$ cat config.mk
export PLATFORM = ihp-sg13g2
export DESIGN_NAME = horizontal_blur_flat
export DESIGN_NICKNAME = d
export VERILOG_FILES = /design/src/rtl/horizontal_blur_pkg.sv /design/src/rtl/horizontal_blur_if.sv /design/src/rtl/horizontal_blur_blur3_channel.sv /design/src/rtl/horizontal_blur.sv /design/src/flat_wrapper.sv
export SDC_FILE = /design/constraint.sdc
export NUM_CORES = 1
export LEC_CHECK = 0
export ABC_CLOCK_PERIOD_IN_PS = 2029
export BUFFER_PORTS_ARGS = -buffer_cell sg13g2_buf_2
export CAP_MARGIN = 20
export CORE_UTILIZATION = 55
export CTS_BUF_LIST = sg13g2_buf_8
export CTS_CLUSTER_DIAMETER = 60
export DETAILED_ROUTE_END_ITERATION = 10
export PLACE_DENSITY = 0.76
export SYNTH_ARGS = -nofsm -noshare
export SYNTH_HDL_FRONTEND = slang
export SYNTH_SLANG_ARGS = --single-unit
$ cat constraint.sdc
create_clock -name clk -period 2.03 [get_ports clk]
set_clock_uncertainty 0.1 [all_clocks]
set_input_delay 0.1015 -clock clk [delete_from_list [all_inputs] [get_ports clk]]
set_output_delay 0.1015 -clock clk [all_outputs]
set_load 0.05 [all_outputs]
$ cat src/rtl/horizontal_blur_pkg.sv
// Shared video constants and mode-state type for the horizontal blur stage.
// Optional build macro: HBLUR_BLANK_ZERO_EN (zero output data during blanking).
package horizontal_blur_pkg;
    localparam int         PIX_W     = 24;
    localparam int         CH_W      = 8;
    localparam logic [3:0] MODE_BLUR = 4'd3;

    typedef enum logic {
        PASS = 1'b0,
        BLUR = 1'b1
    } mode_e;
endpackage

$ cat src/rtl/horizontal_blur_if.sv
// Video bundle between upstream stage, blur stage and next colour stage.
// Upstream drives i_* and reads o_*; the blur stage does the opposite.
interface horizontal_blur_if;
    import horizontal_blur_pkg::*;

    logic [PIX_W-1:0] i_vid_data;
    logic             i_vid_hsync;
    logic             i_vid_vsync;
    logic             i_vid_VDE;
    logic [PIX_W-1:0] o_vid_data;
    logic             o_vid_hsync;
    logic             o_vid_vsync;
    logic             o_vid_VDE;

    modport master (
        output i_vid_data, i_vid_hsync, i_vid_vsync, i_vid_VDE,
        input  o_vid_data, o_vid_hsync, o_vid_vsync, o_vid_VDE
    );

    modport slave (
        input  i_vid_data, i_vid_hsync, i_vid_vsync, i_vid_VDE,
        output o_vid_data, o_vid_hsync, o_vid_vsync, o_vid_VDE
    );
endinterface

$ cat src/rtl/horizontal_blur_blur3_channel.sv
// One-channel [1 2 1]/4 horizontal kernel; missing neighbours at line edges
// are replaced by the centre pixel.
import horizontal_blur_pkg::*;

module blur3_channel (
    input  logic [CH_W-1:0] i_l,
    input  logic [CH_W-1:0] i_c,
    input  logic [CH_W-1:0] i_r,
    input  logic            i_l_vld,
    input  logic            i_r_vld,
    output logic [CH_W-1:0] o_pix
);
    logic [CH_W-1:0] w_l;
    logic [CH_W-1:0] w_r;
    logic [CH_W+1:0] w_sum;

    assign w_l   = i_l_vld ? i_l : i_c;
    assign w_r   = i_r_vld ? i_r : i_c;
    assign w_sum = {2'b00, w_l} + {1'b0, i_c, 1'b0} + {2'b00, w_r};
    assign o_pix = w_sum[CH_W+1:2];
endmodule

$ cat src/rtl/horizontal_blur.sv
// Horizontal 3-tap blur stage, fixed 2-cycle latency; mode latched on vsync rise.
// Optional build macro: HBLUR_BLANK_ZERO_EN (zero output data during blanking).
import horizontal_blur_pkg::*;

module horizontal_blur (
    input  logic       clk,
    input  logic       rst,
    input  logic [3:0] sw,
    horizontal_blur_if.slave vid
);
    logic [PIX_W-1:0] r_d1_data;
    logic [PIX_W-1:0] r_d2_data;
    logic             r_d1_vde;
    logic             r_d2_vde;
    logic             r_hs1;
    logic             r_vs1;
    logic             r_vs_prev;
    mode_e            r_state;
    logic [PIX_W-1:0] r_out_data;
    logic             r_out_hs;
    logic             r_out_vs;
    logic             r_out_vde;

    logic [PIX_W-1:0] w_blur;
    logic [PIX_W-1:0] w_next_data;
    logic             w_vs_rise;

    for (genvar g = 0; g < 3; g++) begin : g_ch
        blur3_channel u_ch (
            .i_l     (r_d2_data[g*CH_W +: CH_W]),
            .i_c     (r_d1_data[g*CH_W +: CH_W]),
            .i_r     (vid.i_vid_data[g*CH_W +: CH_W]),
            .i_l_vld (r_d2_vde),
            .i_r_vld (vid.i_vid_VDE),
            .o_pix   (w_blur[g*CH_W +: CH_W])
        );
    end

    assign w_vs_rise = vid.i_vid_vsync & ~r_vs_prev;

    always_comb begin
        w_next_data = r_d1_data;
        if (r_d1_vde && r_state == BLUR)
            w_next_data = w_blur;
`ifdef HBLUR_BLANK_ZERO_EN
        if (!r_d1_vde)
            w_next_data = '0;
`endif
    end

    always_ff @(posedge clk or posedge rst) begin
        if (rst) begin
            r_d1_data  <= '0;
            r_d2_data  <= '0;
            r_d1_vde   <= 1'b0;
            r_d2_vde   <= 1'b0;
            r_hs1      <= 1'b0;
            r_vs1      <= 1'b0;
            r_vs_prev  <= 1'b0;
            r_state    <= PASS;
            r_out_data <= '0;
            r_out_hs   <= 1'b0;
            r_out_vs   <= 1'b0;
            r_out_vde  <= 1'b0;
        end else begin
            r_d1_data  <= vid.i_vid_data;
            r_d2_data  <= r_d1_data;
            r_d1_vde   <= vid.i_vid_VDE;
            r_d2_vde   <= r_d1_vde;
            r_hs1      <= vid.i_vid_hsync;
            r_vs1      <= vid.i_vid_vsync;
            r_vs_prev  <= vid.i_vid_vsync;
            r_out_data <= w_next_data;
            r_out_hs   <= r_hs1;
            r_out_vs   <= r_vs1;
            r_out_vde  <= r_d1_vde;
            // Mode only changes at frame start so a frame is never mixed
            if (w_vs_rise)
                r_state <= (sw == MODE_BLUR) ? BLUR : PASS;
        end
    end

    assign vid.o_vid_data  = r_out_data;
    assign vid.o_vid_hsync = r_out_hs;
    assign vid.o_vid_vsync = r_out_vs;
    assign vid.o_vid_VDE   = r_out_vde;
endmodule

$ cat src/flat_wrapper.sv
// flat-port wrapper written by rule: the top's interface ports become plain ports
module horizontal_blur_flat 
  (clk, rst, sw, vid_i_vid_data, vid_i_vid_hsync, vid_i_vid_vsync, vid_i_vid_VDE, vid_o_vid_data, vid_o_vid_hsync, vid_o_vid_vsync, vid_o_vid_VDE);
  horizontal_blur_if vid_i ();
  input  logic clk;
  input  logic rst;
  input  logic [3:0] sw;
  input wire logic [$bits(vid_i.i_vid_data)-1:0] vid_i_vid_data;
  input wire logic [$bits(vid_i.i_vid_hsync)-1:0] vid_i_vid_hsync;
  input wire logic [$bits(vid_i.i_vid_vsync)-1:0] vid_i_vid_vsync;
  input wire logic [$bits(vid_i.i_vid_VDE)-1:0] vid_i_vid_VDE;
  output wire logic [$bits(vid_i.o_vid_data)-1:0] vid_o_vid_data;
  output wire logic [$bits(vid_i.o_vid_hsync)-1:0] vid_o_vid_hsync;
  output wire logic [$bits(vid_i.o_vid_vsync)-1:0] vid_o_vid_vsync;
  output wire logic [$bits(vid_i.o_vid_VDE)-1:0] vid_o_vid_VDE;
  assign vid_i.i_vid_data = vid_i_vid_data;
  assign vid_i.i_vid_hsync = vid_i_vid_hsync;
  assign vid_i.i_vid_vsync = vid_i_vid_vsync;
  assign vid_i.i_vid_VDE = vid_i_vid_VDE;
  assign vid_o_vid_data = vid_i.o_vid_data;
  assign vid_o_vid_hsync = vid_i.o_vid_hsync;
  assign vid_o_vid_vsync = vid_i.o_vid_vsync;
  assign vid_o_vid_VDE = vid_i.o_vid_VDE;
  horizontal_blur u_core (.clk(clk), .rst(rst), .sw(sw), .vid(vid_i));
endmodule
==> results of run 1 <==
[synthesized netlist by cell type]
library cell	n
a21oi_1	50
and2_1	16
nand2_1	56
a221oi_1	22
nand4_1	8
nor2_1	32
buf_1	23
or2_1	9
nand2_2	1
nor3_1	14
mux2_1	12
buf_16	2
nor4_1	2
nor4_2	2
o21ai_1	87
inv_2	2
xnor2_1	48
and3_1	14
buf_4	14
buf_8	4
or4_1	1
and4_1	2
xor2_1	37
nand3_1	20
nand3b_1	6
dfrbpq_1	79
nand2b_1	16
a21o_1	13
buf_2	12
nor2_2	1
or3_1	7
nor2b_1	17
inv_1	30
a22oi_1	32
[logic make-up after synthesis]
group                     count (synthesis)  synth area share, %
and+or+nand+nor                         224                 19.8
xor gates and xnor gates                 85                 12.0
muxes                                    12                 2.12
AOI/OAI and AO/OA                       204                 20.2
buffers and inverters                    87                 8.20
DFF                                      79                 37.7
[flip-flops by register name (all words and copies together), names as in the netlist]
name / cells
u_core.r_d1_vde: 1
u_core.r_d1_data: 24
u_core.r_d2_data: 24
u_core.vid.o_vid_VDE: 1
u_core.r_vs1: 1
u_core.r_hs1: 1
u_core.vid.o_vid_vsync: 1
u_core.r_state: 1
u_core.vid.o_vid_data: 24
u_core.vid.o_vid_hsync: 1
[timing repair]
action,CTS,global route
endpoints found under the setup margin,7,13
hold buffers,28,0
setup buffers,3,21
pin swaps,4,32
hold endpoints to repair,27,0
gates resized for setup,6,31
[stage by stage]
stage                     instance area [um^2]  instances
after floorplan                          10300        691
after global placement                   11000        800
after detailed placement                 11000        800
after CTS                                11900        849
after global routing                     12200        870
final                                    12200        870
[placed cells by master (no fill, tap or decap), types with 27 or more instances in the layout]
master         Yosys  layout
dlygate4sd3_1      0      28
buf_8              4      27
nor2_1            32      31
a22oi_1           32      32
dfrbpq_1          79      78
inv_1             30      31
o21ai_1           87      87
xnor2_1           48      48
buf_2             12      73
buf_1             23     100
nand2_1           56      55
xor2_1            37      37
a21oi_1           50      49
[per-layer routing]
| metal | track usage, % | wire length (um) | up-vias |
|---|---|---|---|
| Metal5 | 0 | 5 | - |
| Metal4 | 0.185 | 1140 | 2 |
| Metal3 | 14.4 | 8900 | 238 |
| Metal2 | 23.4 | 10500 | 2632 |
| Metal1 | - | - | 2827 |
[layout make-up]
cell class,count,area [um^2],share of cell area (%)
sequential,79,3870,31.6
multi-input combinational,525,5590,45.7
inverter,32,181,1.48
timing repair buffer,216,2180,17.9
clock buffer,17,401,3.28
clock inverter,1,5.44,0.0445
[worst min-delay path by stage]
stage | to | slack (ps) | cells after the start
floorplan | u_core.r_d1_data[0]$_DFF_PP0_ | 30 | 0
global placement | u_core.vid.o_vid_hsync$_DFF_PP0_ | 80 | 0
detailed placement | u_core.vid.o_vid_hsync$_DFF_PP0_ | 90 | 0
CTS | u_core.r_d1_vde$_DFF_PP0_ | 40 | 2
global route | u_core.r_d1_vde$_DFF_PP0_ | 50 | 2
finish | u_core.r_d1_vde$_DFF_PP0_ | 70 | 2
[worst max-delay path: cells and delay by family, from the launching register on]
kind,cells,cell delay [ps]
DFF,1,230
buffers and inverters,4,370
AOI/OAI and AO/OA,6,750
and+or+nand+nor,2,280
xor gates and xnor gates,1,130
[report_power, final]
part / switching, uW / internal, uW
Clock: 416 / 610
Sequential: 46.3 / 2150
Combinational: 531 / 436
Total: 993 / 3200
==> impl_results.md, run 1 <==
- Antenna violations before repair: 0
- Final Core Density: around 68%
- Worst flop-to-flop path endpoint: u_core.vid.o_vid_data[14]$_DFF_PP0_
- Setup CP Type: reg -> reg
- Initial Util: 57.0%
- Cells along the critical path: buf_8, inv_4, buf_2, buf_1, o21ai_1, a21oi_1, a221oi_1, or2_1, and3_1, a221oi_1, o21ai_1, xnor2_1, o21ai_1
- Cell variety after synth: 34
- Yosys reg bits: between 70 and 80
- PwrDens: approximately 340 nW/um^2
- Data required time of the worst path: between 2000 and 2500 ps
- Static Leak: between 0.4 and 0.5 uW
- Worst R2R Path Depth: 13
- Setup_tns: 0 ps
- Status: finished, violations left
- Hold Path Class: in -> reg
- Num CTS Buffers: 17
- Capture point of the worst path: u_core.vid.o_vid_data[14]$_DFF_PP0_
- Root Buffer: buf_8
- Design Power: between 4000 and 5000 uW
- Ranking of synthesized cells by area: dfrbpq_1 38%, o21ai_1 7.7%, xnor2_1 6.8%
- R2R Path Start: u_core.vid.o_vid_VDE$_DFF_PP0_
- CTS tree: built
- Final hold violations: 0
- Clock Sinks: 79
- Routed Antenna Nets: 0
- Headroom to the max-slew limit: 88.4%
- R2r setup slk: between 20 and 30 ps
- Post-synthesis net count: around 720
- Number of global-route vias before repair: between 5,000 and 6,000
- Max-cap violations: 0
- DRT Wirelength: around 20,000 um
- FP Rows: 35
- Mean Syn Cell Area: roughly 15 um^2
- Core area: ~18,000 um^2
- Synth top area share: ~38%
- First-pass GRT wire length: 32,200 um
- Pre-CTS WS: -52.6 ps
- Slew @ Worst Pin: slightly below 300 ps
- Max stage delay cell, worst path: dfrbpq_2
- Post-route setup slack: ~27 ps
- RSZ-0062 raised after global routing: yes
- # diodes: 0
- Post-route clock period utilization: a little over nine tenths
- Worst-case clock buffer depth: 2
- H-tree depth: 4
- Area delta synth->final: 19.1%
- First-pass DRT Iterations: 5
- Worst-path clk slew: approximately 30 ps
- Vias: roughly 5,700
- Max-slew violation count: 0
- Fmax: ~500 MHz
- Total GRT Usage: 9.25%
- Hold_ws: ~65 ps
- Well Taps: 0
- IO Count: 60
- Syn Std Cell Area: between 10,000 and 15,000 um^2
- Cells after synthesis: just under 700
- NumNets Final: ~900
- Final setup violation count: 0
- Failing checks: max-fanout violations
- Largest net degree at the start of global routing: 17
- Hpwl dp: between 10,000 and 15,000 um
- Crit end category: flip-flop
- Worst EP arrival: ~2000 ps
- Biggest area consumer among synthesized cells: dfrbpq_1
- RePlAce Congestion: 0.501
- Synth Warn #: 1
- Worst vdd ir: roughly 6.7 mV
- Chip Width: 172 um
- Most frequent CP cell: o21ai_1
- Overflow after GRT: 0
- # DRC: 0
- Seq/Total Area, Yosys: 37.7%
- Clk Latency, worst-skew pair: roughly 230 ps
- Vias/cell: roughly 6.6
- Hold Crit Start: vid_i_vid_VDE
- CP Launch Type: flip-flop
- Die area: 29,500 um^2
- CP Max Fanout: 7
- Port Buffers: 59
- Routed length per placed instance: around 24 um
- CP peak stage delay: 230 ps
- Starting DRT DRC Count: between 400 and 500
- Fillers: 866
- Critical path launch point: u_core.vid.o_vid_VDE$_DFF_PP0_
- Die height: approximately 170 um
- Tmin final: 2000 ps
- Max-fanout violation count: 1
- Share of post-route cells with drive strength above 1: 13.7%
(Power assumes the default switching activity.)
==> run 2: changes to the inputs <==
- PLACE_DENSITY: 0.76 -> 0.75
- SYNTH_HIERARCHICAL: not set -> 1
==> run 2 against run 1 <==
Against the previous run: the flow finishes with violations (max-fanout violations, negative setup slack); total power grew 5.4%; core utilization grew 0.44 points; synthesized cell count grew 6.4%; clock power is essentially flat; die area grew 5.6%; highest routed layer unchanged; critical path type unchanged; sequential share of layout area shrank 2.9 points; critical path depth grew 2; final area grew 10%; routed wire length grew 13%; global-route usage grew 0.61 points; largest power group unchanged; synthesized area grew 7.0%.
==> impl_results.md, run 2 <==
- Die height: around 180 um
- Vias/cell: around 6.5
- First-pass DRT Iterations: 4
- Main synth FF type: dfrbpq_1
- Chip Width: 176 um
- Die area: between 30,000 and 40,000 um^2
- CP Max Fanout: 5
- Hpwl dp: about 17,000 um
- RSZ-0062 raised after global routing: yes
- Max-cap violations: 0
- RePlAce Congestion: ~0.48
- Failing checks: max-fanout violations, negative setup slack
- Worst-case clock buffer depth: 2
- Port Buffers: 59
- Headroom to the max-slew limit: between 80 and 90%
- Fmax: between 400 and 500 MHz
- Share of post-route cells with drive strength above 1: between 10% and 20%
- Leading cell type in the layout, fill and taps excluded: buf_1
- Hold Path Class: in -> reg
- Largest net degree at the start of global routing: 17
- Post-synthesis net count: 768
- Core area: 19,700 um^2
- # diodes: 0
- Max-slew violation count: 0
- Worst vdd ir: between 8 and 9 mV
- IO Count: 60
- Number of global-route vias before repair: roughly 5,800
- Data required time of the worst path: a little over 2000 ps
- Synth top area share: around a third
- Mean Syn Cell Area: ~15 um^2
- Design Power: approximately 4400 uW
- Biggest area consumer among synthesized cells: dfrbpq_1
- Placed instance count: 879
- DRT Wirelength: roughly 23,000 um
- Final setup violation count: 3
- Routed length per placed instance: between 20 and 25 um
- Ranking of synthesized cells by area: dfrbpq_1 35%, a21oi_1 5.9%, xnor2_1 5.9%
- Routed Antenna Nets: 0
- Well Taps: 0
- CP Launch Type: flip-flop
- Most frequent cells in the layout: 126 x buf_1, 78 x buf_2, 77 x dfrbpq_1, 66 x a21oi_1, 63 x o21ai_1
- CTS tree: built
- Crit end category: flip-flop
- Cells after synthesis: between 700 and 800
- CP peak stage delay: approximately 220 ps
- Most numerous cell in the Yosys netlist: dfrbpq_1
- NumNets Final: 998
- Fin cells: 964
- Area of the multi-input gates: 6440 um^2
- Clock Sinks: a little under 80
- Syn Std Cell Area: 11,000 um^2
- H-tree depth: 4
- First-pass GRT wire length: approximately 36,000 um
- Antenna violations before repair: 0
- Starting DRT DRC Count: ~530
- Synth Warn #: 7
- Cell variety after synth: 33
- Root Buffer: buf_8
- Num CTS Buffers: 17
- Post-route setup slack: -35.0 ps
- Overflow after GRT: 0
- # DRC: 0
- Setup_tns: -50.5 ps
- Initial Util: ~56%
- FP Rows: 37
- Fillers: about 940
- Total GRT Usage: approximately 9.9%
- Max stage delay cell, worst path: dfrbpq_2
- Yosys reg bits: around 80
- Setup CP Type: reg -> reg
- Seq/Total Area, Yosys: a little over a third
- Top post-synthesis cells by count: 79 x dfrbpq_1, 72 x a21oi_1, 63 x o21ai_1, 48 x nor2_1, 45 x xnor2_1
- Worst-path clk slew: 30 ps
- Tmin final: just over 2000 ps
- Max-fanout violation count: 1
- Vias: around 6,300
- Post-route clock period utilization: 102%
- Status: finished, violations left
- FF+latch area: between 3000 and 4000 um^2
- Clk Latency, worst-skew pair: ~230 ps
- Final hold violations: 0
- Worst EP arrival: a little over 2000 ps
- PwrDens: 328 nW/um^2
- Static Leak: a little under 0.5 uW
- Cells along the critical path: buf_8, buf_1, mux2_1, xor2_1, a22oi_1, xnor2_1, buf_2, nor3_1, a221oi_1, buf_2, buf_1, a21o_1, a21oi_2, xor2_1, mux2_1
- Area delta synth->final: 22.5%
- Slew @ Worst Pin: about 300 ps
==> run 2: cell families after synthesis <==
kind of cell | count (synthesis) | synth area share, %
multiplexers | 36 | 6.01
AO/OA/AOI/OAI | 211 | 19.7
flip-flops | 79 | 35.2
buffers and inverters | 81 | 7.66
AND/OR/NAND/NOR | 241 | 20.0
XOR/XNOR | 87 | 11.5
==> run 2: cell type report <==
cell class	count	area share, %
Timing Repair Buffer	252	18.8
Inverter	40	1.66
Multi-Input combinational cell	575	47.8
Clock inverter	1	0.0404
Clock buffer	17	2.98
Sequential cell	79	28.7
==> run 2: path summary, 6_finish.rpt <==
kind	from	to	slack, ps	depth (start not counted)
worst min register to register	u_core/r_hs1$_DFF_PP0_	u_core/vid.o_vid_hsync$_DFF_PP0_	90	0
worst min-delay path	vid_i_vid_data[17]	u_core/r_d1_data[17]$_DFF_PP0_	40	2
max in group asynchronous	rst	u_core/r_d1_data[18]$_DFF_PP0_	1200	4
worst max-delay path	u_core/r_d2_vde$_DFF_PP0_	u_core/vid.o_vid_data[4]$_DFF_PP0_	-30	15
min in group asynchronous	rst	u_core/r_d2_data[22]$_DFF_PP0_	110	2
worst max register to register	u_core/r_d2_vde$_DFF_PP0_	u_core/vid.o_vid_data[4]$_DFF_PP0_	-30	15
==> run 2: metrics by stage <==
stage	utilization [%]	hold slack, ps	setup WS, ps	instance area [um^2]
after floorplan	-	33.7	-133	11100
after global placement	61.0	87.7	-19.0	12000
after detailed placement	61.0	91.1	-98.8	12000
after CTS	65.8	12.1	19.7	13000
after global routing	68.3	24.5	-153	13500
final	68.3	42.3	-35.0	13500
==> run 2: repair_timing <==
| action | CTS | global route |
|---|---|---|
| endpoints found under the setup margin | 10 | 15 |
| hold endpoints to repair | 26 | 0 |
| setup buffers | 9 | 31 |
| gates resized for setup | 5 | 43 |
| pin swaps | 4 | 41 |
| hold buffers | 27 | 0 |
==> run 2: metal layers <==
| metal | part of all wire, % | track usage, % | vias up | routed length [um] |
|---|---|---|---|---|
| Metal1 | - | - | 3115 | - |
| Metal2 | 53 | 26.9 | 2840 | 12300 |
| Metal3 | 39 | 13.6 | 346 | 9140 |
| Metal4 | 7.7 | 0.407 | 2 | 1780 |
| Metal5 | 0.021 | 0 | - | 5 |
==> run 2: worst max-delay path: cells and delay by family (launching register included) <==
family | cells | cell delay [ps]
flops | 1 | 220
compound gates | 4 | 370
simple gates | 1 | 120
buf+inv | 5 | 470
mux | 2 | 280
xor+xnor | 3 | 370
==> run 2: where the power goes <==
| group | internal [uW] | switching, uW |
|---|---|---|
| Combinational | 556 | 645 |
| Sequential | 2150 | 44.4 |
| Clock | 610 | 413 |
| Total | 3310 | 1100 |
==> run 3: changes to the inputs <==
- BUFFER_PORTS_ARGS: -buffer_cell sg13g2_buf_2 -> -buffer_cell sg13g2_buf_4
- SETUP_SLACK_MARGIN: not set -> 0.15
==> run 3 against run 2 <==
Against the previous run: the run ends with max-fanout violations unresolved; sequential cell count did not move; non-clock buffer count rose by 10; global-route usage rose by 0.25 points; sequential share of layout area fell by 1.0 points; first-iteration DRC count fell by 18%; setup slack improved by 46 ps; routed wire length fell by 0.75%.
==> impl_results.md, run 3 (synthesis results as in run 2) <==
- Area delta synth->final: 26.9%
- H-tree depth: 4
- Core area: about 20,000 um^2
- Port Buffers: just under 60
- Slew @ Worst Pin: roughly 370 ps
- Worst EP arrival: about 2000 ps
- RePlAce Congestion: roughly 0.50
- Post-route clock period utilization: between 90% and 100%
- R2r setup slk: 10 ps
- Fin cells: 974
- NumNets Final: 1,008
- Failing checks: max-fanout violations
- Headroom to the max-slew limit: about 85%
- Worst vdd ir: 4.62 mV
- Total GRT Usage: 10.1%
- Leading cell type in the layout, fill and taps excluded: buf_1
- Placed instance count: between 800 and 900
- # diodes: 0
- Setup CP Type: reg -> reg
- Antenna violations before repair: 0
- Die height: around 180 um
- Hold Crit Start: u_core/r_hs1$_DFF_PP0_
- Chip Width: about 180 um
- Worst R2R Path Depth: 13
- Final setup violation count: 0
- Die area: slightly above 30,000 um^2
- FP Rows: 37
- CP Max Fanout: 8
- CTS tree: built
- First-pass GRT wire length: roughly 37,000 um
- RSZ-0062 raised after global routing: yes
- Starting DRT DRC Count: 438
- Number of global-route vias before repair: between 6,000 and 7,000
- Routed length per placed instance: 23.7 um
- Hpwl dp: 16,600 um
- Clock Sinks: between 70 and 80
- Fmax: between 400 and 500 MHz
- Vias/cell: approximately 6.5
- Hold depth: 0
- R2R Path Start: u_core/r_d2_vde$_DFF_PP0_
- Vias: 6,335
- Clk Latency, worst-skew pair: between 200 and 250 ps
- Most frequent cells in the layout: 136 x buf_1, 78 x dfrbpq_1, 65 x a21oi_1, 64 x buf_4, 63 x o21ai_1
- IO Count: 60
- Num CTS Buffers: 17
- Final hold violations: 0
- Crit end category: flip-flop
- Tmin final: roughly 2000 ps
- Data required time of the worst path: 2040 ps
- Overflow after GRT: 0
- Max-fanout violation count: 1
- Worst flop-to-flop path endpoint: u_core/vid.o_vid_data[14]$_DFF_PP0_
- Max-cap violations: 0
- Static Leak: 0.477 uW
- Worst-case clock buffer depth: 2
- Worst-path clk slew: 30 ps
- DRT Wirelength: around 23,000 um
- Status: finished, violations left
- Well Taps: 0
- Routed Antenna Nets: 0
- Share of post-route cells with drive strength above 1: 16.6%
- Fillers: 900
- Design Power: between 4000 and 5000 uW
- Max-slew violation count: 0
- Hold EP: u_core/vid.o_vid_hsync$_DFF_PP0_
- First-pass DRT Iterations: 4
- PwrDens: around 320 nW/um^2
- # DRC: 0
- Hold Path Class: reg -> reg
- Largest net degree at the start of global routing: 17
- CP Launch Type: flip-flop
- Initial Util: between 50% and 60%
- Root Buffer: buf_8
run 3: cell count changes in the layout (fill, tap and decap cells not counted), moves of 2 or more:
cell	delta
buf_2	-60
buf_4	+57
buf_1	+10
dlygate4sd3_1	+3
buf_16	+2
dlygate4sd2_1	-2
inv_2	-2
nor2_1	-2
nor2_2	+2
or2_1	-2
or2_2	+2
run 3: repair_timing:
| item | CTS | global route |
|---|---|---|
| setup buffers | 34 | 12 |
| hold endpoints to repair | 27 | 0 |
| hold buffers | 28 | 0 |
| resized for setup | 40 | 12 |
| setup endpoints to repair | 16 | 18 |
| pin swaps | 37 | 27 |
run 3: layout make-up:
class	count	area, um^2	area share (%)
inverter	40	232	1.66
sequential	79	3870	27.7
clock buffer	17	401	2.87
clock inverter	1	5.44	0.0390
timing repair buffer	262	3000	21.5
multi-input combinational	575	6450	46.2
run 3: how the worst max path moves through the flow:
stage | startpoint | end | slack [ps]
floorplan | u_core/r_d2_vde$_DFF_PP0_ | u_core/vid.o_vid_data[22]$_DFF_PP0_ | -130
CTS | u_core/r_d2_vde$_DFF_PP0_ | u_core/vid.o_vid_data[14]$_DFF_PP0_ | 40
finish | u_core/r_d2_vde$_DFF_PP0_ | u_core/vid.o_vid_data[14]$_DFF_PP0_ | 10
global placement | u_core/r_d2_vde$_DFF_PP0_ | u_core/vid.o_vid_data[6]$_DFF_PP0_ | -10
detailed placement | u_core/r_d2_vde$_DFF_PP0_ | u_core/vid.o_vid_data[5]$_DFF_PP0_ | -100
global route | u_core/r_d2_vde$_DFF_PP0_ | u_core/vid.o_vid_data[14]$_DFF_PP0_ | -130
run 3: power breakdown:
part / total (uW) / switching [uW] / internal [uW]
clock: 1040 / 425 / 610
sequential: 2190 / 46.6 / 2150
combinational: 1250 / 653 / 598
run 3: routing by layer:
metal	track usage, %	wire (um)	vias up
Metal5	0	0	-
Metal1	-	-	3144
Metal2	27.4	12000	2857
Metal4	0.654	1800	0
Metal3	14.0	9250	334
run 3: per-stage QoR:
step | instance area (um^2) | TNS, ps | worst slack [ps] | util [%] | hold WS (ps)
6_report | 14000 | 0 | 10.5 | 70.7 | 103
5_1_grt | 14000 | -1110 | -131 | 70.7 | 108
4_1_cts | 13800 | 0 | 37.0 | 70.0 | 96.9
3_5_place_dp | 12400 | -409 | -96.3 | 63.1 | 97.6
3_3_place_gp | 12400 | -14.0 | -14.0 | 63.1 | 97.1
2_1_floorplan | 11100 | -1040 | -131 | - | 33.7
run 3: worst max-delay path: stages (launching register included):
cell and delay (ps):
dfrbpq_2 220, buf_8 110, buf_2 130, buf_2 120, mux2_1 170, xnor2_1 100
a22oi_1 110, xnor2_1 150, a22oi_1 100, or2_2 180, nor3_1 140, a21o_1 120
nor4_2 50, mux2_1 110
